## src/rtl/huffman_pkg.sv

```systemverilog
// Shared constants, writedata field positions and table entry layout for the Huffman coder.
package huffman_pkg;

    localparam int unsigned ADDR_W   = 6;
    localparam int unsigned CODE_W   = 8;
    localparam int unsigned LEN_W    = 4;
    localparam int unsigned OUT_W    = 32;
    localparam int unsigned DEPTH    = 2 ** ADDR_W;
    localparam int unsigned ACC_W    = 40;
    localparam int unsigned CNT_W    = 6;

    localparam int unsigned FIN_BIT  = 6;
    localparam int unsigned LEN_LSB  = 6;
    localparam int unsigned CODE_LSB = 10;

    typedef struct packed {
        logic [CODE_W-1:0] code;
        logic [LEN_W-1:0]  len;
    } entry_t;

    // Codes never exceed CODE_W bits, so longer requested lengths saturate.
    function automatic logic [LEN_W-1:0] clamp_len(input logic [LEN_W-1:0] l);
        return (l > LEN_W'(CODE_W)) ? LEN_W'(CODE_W) : l;
    endfunction

endpackage

```

## src/rtl/huffman_coder_avalon_if.sv

```systemverilog
// Avalon-MM slave bus bundle for the Huffman coder.
interface huffman_coder_avalon_if;
    import huffman_pkg::*;

    logic [OUT_W-1:0] writedata;
    logic [OUT_W-1:0] readdata;
    logic             write;
    logic             read;
    logic             chipselect;

    modport slave  (input writedata, write, read, chipselect, output readdata);
    modport master (output writedata, write, read, chipselect, input readdata);

endinterface

```

## src/rtl/huffman_bit_packer.sv

```systemverilog
// MSB-first bit accumulator: emits 32-bit words when full and flushes the tail on finalize.
module huffman_bit_packer
    import huffman_pkg::*;
(
    input  logic              clk,
    input  logic              rst,
    input  logic              app_vld_i,
    input  logic              app_fin_i,
    input  logic [CODE_W-1:0] app_code_i,
    input  logic [LEN_W-1:0]  app_len_i,
    output logic [OUT_W-1:0]  encoded_o,
    output logic [CNT_W-1:0]  length_o,
    output logic              enable_o,
    output logic [CNT_W-1:0]  count_o
);

    localparam int unsigned MASK_W = CODE_W + 1;
    localparam int unsigned PAD_W  = ACC_W - CODE_W;

    logic [ACC_W-1:0]  acc_q, acc_d;
    logic [CNT_W-1:0]  count_q, count_d;
    logic              pend_q, pend_d;
    logic [OUT_W-1:0]  enc_q, enc_d;
    logic [CNT_W-1:0]  len_q, len_d;
    logic              en_q, en_d;

    logic [LEN_W-1:0]  eff_len;
    logic [CODE_W-1:0] masked;
    logic [ACC_W-1:0]  aligned, base_acc, merged;
    logic [CNT_W-1:0]  base_cnt, total;
    logic              fin;

    always_ff @(posedge clk or posedge rst) begin
        if (rst) begin
            acc_q   <= '0;
            count_q <= '0;
            pend_q  <= 1'b0;
            enc_q   <= '0;
            len_q   <= '0;
            en_q    <= 1'b0;
        end else begin
            acc_q   <= acc_d;
            count_q <= count_d;
            pend_q  <= pend_d;
            enc_q   <= enc_d;
            len_q   <= len_d;
            en_q    <= en_d;
        end
    end

    // A pending flush drains the old tail this cycle, so the new code starts an empty accumulator.
    always_comb begin
        eff_len  = app_vld_i ? app_len_i : '0;
        fin      = app_vld_i & app_fin_i;
        masked   = CODE_W'((MASK_W'(1) << eff_len) - MASK_W'(1)) & app_code_i;
        aligned  = {masked, {PAD_W{1'b0}}} << (LEN_W'(CODE_W) - eff_len);
        base_acc = pend_q ? '0 : acc_q;
        base_cnt = pend_q ? '0 : count_q;
        merged   = base_acc | (aligned >> base_cnt);
        total    = base_cnt + CNT_W'(eff_len);

        acc_d    = merged;
        count_d  = total;
        pend_d   = 1'b0;
        enc_d    = enc_q;
        len_d    = len_q;
        en_d     = 1'b0;

        if (pend_q) begin
            en_d  = 1'b1;
            enc_d = acc_q[ACC_W-1 -: OUT_W];
            len_d = count_q;
            if (fin && (total != '0)) pend_d = 1'b1;
        end else if (total >= CNT_W'(OUT_W)) begin
            en_d    = 1'b1;
            enc_d   = merged[ACC_W-1 -: OUT_W];
            len_d   = CNT_W'(OUT_W);
            acc_d   = merged << OUT_W;
            count_d = total - CNT_W'(OUT_W);
            if (fin && (count_d != '0)) pend_d = 1'b1;
        end else if (fin && (total != '0)) begin
            en_d    = 1'b1;
            enc_d   = merged[ACC_W-1 -: OUT_W];
            len_d   = total;
            acc_d   = '0;
            count_d = '0;
        end
    end

    assign encoded_o = enc_q;
    assign length_o  = len_q;
    assign enable_o  = en_q;
    assign count_o   = count_q;

endmodule

```

## src/rtl/huffman_coder_avalon.sv

```systemverilog
// Avalon-MM Huffman coder: code table plus bus decode feeding the bit packer.
// Define HUFF_READBACK_EN to return the looked-up entry on readdata instead of the bit count.
module huffman_coder_avalon
    import huffman_pkg::*;
(
    input  logic                   clk,
    input  logic                   rst,
    huffman_coder_avalon_if.slave  bus,
    output logic [OUT_W-1:0]       encoded_out_o,
    output logic [CNT_W-1:0]       length_out_o,
    output logic                   enable_out_o
);

    entry_t             tbl_q [DEPTH];
    entry_t             rd_ent_q;
    logic               rd_vld_q;
    logic               rd_fin_q;
    logic [OUT_W-1:0]   readdata_q;
    logic [CNT_W-1:0]   pk_count;
    logic               wr_c;
    logic               rd_c;
    logic [ADDR_W-1:0]  addr_c;
    logic               unused_wd;

    // A simultaneous write takes priority and suppresses the read.
    assign wr_c   = bus.chipselect & bus.write;
    assign rd_c   = bus.chipselect & bus.read & ~bus.write;
    assign addr_c = bus.writedata[ADDR_W-1:0];
    assign unused_wd = ^bus.writedata[OUT_W-1:CODE_LSB+CODE_W];

    always_ff @(posedge clk or posedge rst) begin
        if (rst) begin
            for (int i = 0; i < int'(DEPTH); i++) tbl_q[i] <= '0;
        end else if (wr_c) begin
            tbl_q[addr_c] <= '{code: bus.writedata[CODE_LSB +: CODE_W],
                               len:  clamp_len(bus.writedata[LEN_LSB +: LEN_W])};
        end
    end

    always_ff @(posedge clk or posedge rst) begin
        if (rst) begin
            rd_vld_q   <= 1'b0;
            rd_fin_q   <= 1'b0;
            rd_ent_q   <= '0;
            readdata_q <= '0;
        end else begin
            rd_vld_q <= rd_c;
            rd_fin_q <= rd_c & bus.writedata[FIN_BIT];
            if (rd_c) begin
                rd_ent_q <= tbl_q[addr_c];
`ifdef HUFF_READBACK_EN
                readdata_q <= {14'b0, tbl_q[addr_c], addr_c};
`else
                readdata_q <= {26'b0, pk_count};
`endif
            end
        end
    end

    assign bus.readdata = readdata_q;

    huffman_bit_packer u_packer (
        .clk        (clk),
        .rst        (rst),
        .app_vld_i  (rd_vld_q),
        .app_fin_i  (rd_fin_q),
        .app_code_i (rd_ent_q.code),
        .app_len_i  (rd_ent_q.len),
        .encoded_o  (encoded_out_o),
        .length_o   (length_out_o),
        .enable_o   (enable_out_o),
        .count_o    (pk_count)
    );

endmodule

```

## src/flat_wrapper.sv

```systemverilog
// flat-port wrapper written by rule: the top's interface ports become plain ports
module huffman_coder_avalon_flat import huffman_pkg::*;
  (clk, rst, encoded_out_o, length_out_o, enable_out_o, bus_writedata, bus_write, bus_read, bus_chipselect, bus_readdata);
  huffman_coder_avalon_if bus_i ();
  input  logic clk;
  input  logic rst;
  output logic [OUT_W-1:0] encoded_out_o;
  output logic [CNT_W-1:0] length_out_o;
  output logic enable_out_o;
  input wire logic [$bits(bus_i.writedata)-1:0] bus_writedata;
  input wire logic [$bits(bus_i.write)-1:0] bus_write;
  input wire logic [$bits(bus_i.read)-1:0] bus_read;
  input wire logic [$bits(bus_i.chipselect)-1:0] bus_chipselect;
  output wire logic [$bits(bus_i.readdata)-1:0] bus_readdata;
  assign bus_i.writedata = bus_writedata;
  assign bus_i.write = bus_write;
  assign bus_i.read = bus_read;
  assign bus_i.chipselect = bus_chipselect;
  assign bus_readdata = bus_i.readdata;
  huffman_coder_avalon u_core (.clk(clk), .rst(rst), .bus(bus_i), .encoded_out_o(encoded_out_o), .length_out_o(length_out_o), .enable_out_o(enable_out_o));
endmodule
```

## config.mk

```make
export PLATFORM = ihp-sg13g2
export DESIGN_NAME = huffman_coder_avalon_flat
export DESIGN_NICKNAME = d
export VERILOG_FILES = /design/src/rtl/huffman_pkg.sv /design/src/rtl/huffman_coder_avalon_if.sv /design/src/rtl/huffman_bit_packer.sv /design/src/rtl/huffman_coder_avalon.sv /design/src/flat_wrapper.sv
export SDC_FILE = /design/constraint.sdc
export NUM_CORES = 2
export LEC_CHECK = 0
export BUFFER_PORTS_ARGS = -buffer_cell sg13g2_buf_2
export CORE_ASPECT_RATIO = 0.8
export CORE_MARGIN = 20
export CORE_UTILIZATION = 35
export DETAILED_ROUTE_END_ITERATION = 8
export GPL_TIMING_DRIVEN = 1
export HOLD_SLACK_MARGIN = 0.05
export MAX_ROUTING_LAYER = Metal4
export PLACE_DENSITY_LB_ADDON = 0.25
export SLEW_MARGIN = 20
export SYNTH_ARGS = -nofsm -noshare
export SYNTH_HDL_FRONTEND = slang
export SYNTH_SLANG_ARGS = --single-unit
```

## constraint.sdc

```tcl
create_clock -name clk -period 28.4 [get_ports clk]
set_clock_uncertainty 0.05 [all_clocks]
set_input_delay 7.1 -clock clk [delete_from_list [all_inputs] [get_ports clk]]
set_output_delay 7.1 -clock clk [all_outputs]
set_load 0.05 [all_outputs]
```

==> results.md <==
* Worst Max-Slew Pin Slew at 799 ps
* CTS Buf Count at 126
* Total Power at 3.04 mW
* Req. time, crit path at 28570 ps
* Crit Reg-Reg Startpoint: u_core.u_packer.count_o[1]
* Grt ovf at 0
* Post-Syn Area per Cell at approximately 22 um^2
* Total global-route track usage at 0.119
* Post-placement worst setup slack at 18090 ps
* Number of global-route vias before repair at 29423
* Cell count of the worst reg-to-reg path at 13
* Hold path startpoint: u_core.u_packer.acc_q[0]
* Die ar. at 245000 um^2
* Top-Level Pins at 108
* Count of cell types in the netlist at 37
* Status: finished with violations
* Critical path arrival at a little over 10000 ps
* Fin util at 0.390
* Layout overhead on the synthesized area at 9.81%
* Wire per inst at 47.4 um
* I/O Buffers at 66
* CTS Buffer Depth at 3
* Hold Path Class: reg2reg
* Fin. Hold Viols at 0
* Relative slew slack at 0.681
* Post-synthesis sequential area ratio at 0.591
* DR WL Metal3 at 88700 um
* Nature of the critical path startpoint: primary input
* Setup WS post-layout at 18400 ps
* RSZ-0062 raised after global routing: no
* ANT nets after route at 0
* Pins Over Slew Limit at 0
* Leakage at 8290 nW
* DRT iter0 DRCs at 1303
* Dpl cells at ~3400
* HPWL after DPL at between 100000 and 150000 um
* Share of layout cells above drive strength 1 at 0.0570
* Reg2Reg Setup Slack at 25340 ps
* Final #Nets at 3598
* Final setup vio count at 0
* Critical Setup Path Class: in2reg
* Chip width at 548 um
* Synth top area share at 0.591
* CTS tree: done
* Area leader, netlist: dfrbpq_1
* Most frequent cell after synthesis: dfrbpq_1
* Fillcell total at between 10000 and 15000
* WL Metal2 at 77600 um
* Synth Instances at 3225
* Core Area at 203000 um^2
* Antenna violations before repair at 0
* Failing checks: fanout limit
* Multi-input logic area at 26200 um^2
* Clock root buffer: buf_16
* Vias per std cell at 7.48
* DR DRC count at 0
* Seq cells post-synth at 872
* Die H at 447 um
* Register area at around 43000 um^2
* Drt pass-1 iters at 5
* First-pass GRT wire length at 243000 um
* FF-to-FF End: u_core.u_packer.encoded_o[14]
* CP Max Fanout at 8
* Clock Latency Late Sink at about 380 ps
* Hold depth at 1
* Metal4 wire length at 2450 um
* Capturing element type of the critical path: flip-flop
* Final period util at 0.352
* Peak VDD IR at ~840 uV
* Clock slew seen by the registers of the worst setup and hold paths at 20 ps
* Post-CTS Setup Inserts at 0
* Max-fanout violation count at 1
* Site Rows at 106
* Max-cap violations at 0
* Min Clock Period, post-route at about 10000 ps
* Gp weighted congestion at 0.575
* Largest net degree at the start of global routing at 17
* Vias at 26630
* Final cell count without fillers at 3562
* Commonest cells in the netlist: dfrbpq_1, mux2_1, a22oi_1
* Worst Hold End: u_core.u_packer.acc_q[0]
* Yosys Warn Count at 1
* Synth area leaders: dfrbpq_1, mux2_1, a22oi_1
* Synth Flop Type: dfrbpq_1
* Initial Util at 0.356
* Routed wire length at about 170000 um
* Ant diodes at 0
* Max Clk Rate at 100 MHz
* Post-Syn Area at approximately 72000 um^2
* Clock sink count at 872
* Pwr dens at 38.2 nW/um^2
* Hold_buf cts at 0
* CTS-repair resized insts at 0
* Htree depth at 4
* TAP cells at 0
* Final TNS setup at 0 ps
[worst max-delay path: stages]
cell and delay [ps]:
buf_2 110, buf_1 190, and2_1 260, nor2b_1 470, buf_1 350, buf_1 330, buf_1 240, buf_1 290
a22oi_1 130, nand4_1 100, mux2_1 210, a22oi_1 110, a21o_1 170, a22oi_1 90
[worst max-delay path by stage]
stage,from,endpoint,slack [ps],depth (start not counted)
2_1_floorplan,rst,u_core.bus.readdata[0],6440,1
3_3_place_gp,bus_writedata[0],u_core.rd_ent_q[7],18060,14
3_5_place_dp,bus_writedata[0],u_core.rd_ent_q[7],18090,14
4_1_cts,bus_writedata[0],u_core.rd_ent_q[7],18520,14
5_1_grt,bus_writedata[0],u_core.rd_ent_q[9],18310,14
6_report,bus_writedata[0],u_core.rd_ent_q[10],18400,14
[report_power, final]
part | total, mW | switching (mW) | internal, mW
registers | 1.82 | 0.0311 | 1.78
clock network | 1.03 | 0.368 | 0.659
logic | 0.186 | 0.114 | 0.0720
[layer usage]
layer,GRT usage,vias up,share of wire
Metal1,-,13123,-
Metal2,0.182,13171,0.46
Metal3,0.165,336,0.53
Metal4,0.000352,0,0.015
Metal5,-,-,0
[logic make-up after synthesis]
kind of cell / count (synthesis) / synth area share
DFF: 872 / 0.591
and+or+nand+nor: 484 / 0.0586
muxes: 828 / 0.212
other: 1 / 0.000100
AOI/OAI and AO/OA: 605 / 0.0899
buffers and inverters: 427 / 0.0471
xor gates and xnor gates: 8 / 0.00161
[cells in the final DEF, fill, tap and decap left out, types with 60 or more instances in the layout]
master	synthesis	layout
dfrbpq_1	872	872
mux2_1	812	812
buf_1	306	499
a22oi_1	403	403
nor2_1	168	168
buf_16	1	129
nand4_1	98	98
o21ai_1	79	79
nand2_1	78	78
buf_2	51	66
a21oi_1	60	60
[state kept, by name, summed over array words and instances (netlist names), 5 cells and up]
name                       count
u_core.u_packer.encoded_o     32
u_core.u_packer.length_o       6
u_core.rd_ent_q               12
u_core.bus.readdata            5
u_core.u_packer.count_o        5
u_core.tbl_q                 768
u_core.u_packer.acc_q         40
[stage by stage]
stage               instance area (um^2)  hold WS [ps]
finish                             79400           223
detailed placement                 73600           217
CTS                                79400           225
floorplan                          72500           204
global placement                   73600           215
global route                       79400           220
[cell type report]
type | count | share of cell area
flip-flops and latches | 872 | 0.538
tie cells | 27 | 0.00247
repair buffers | 565 | 0.0531
multi-input cells | 1925 | 0.330
inverters | 44 | 0.00304
clock buffers | 129 | 0.0737
Note: power is estimated with default switching activity, not from simulation.
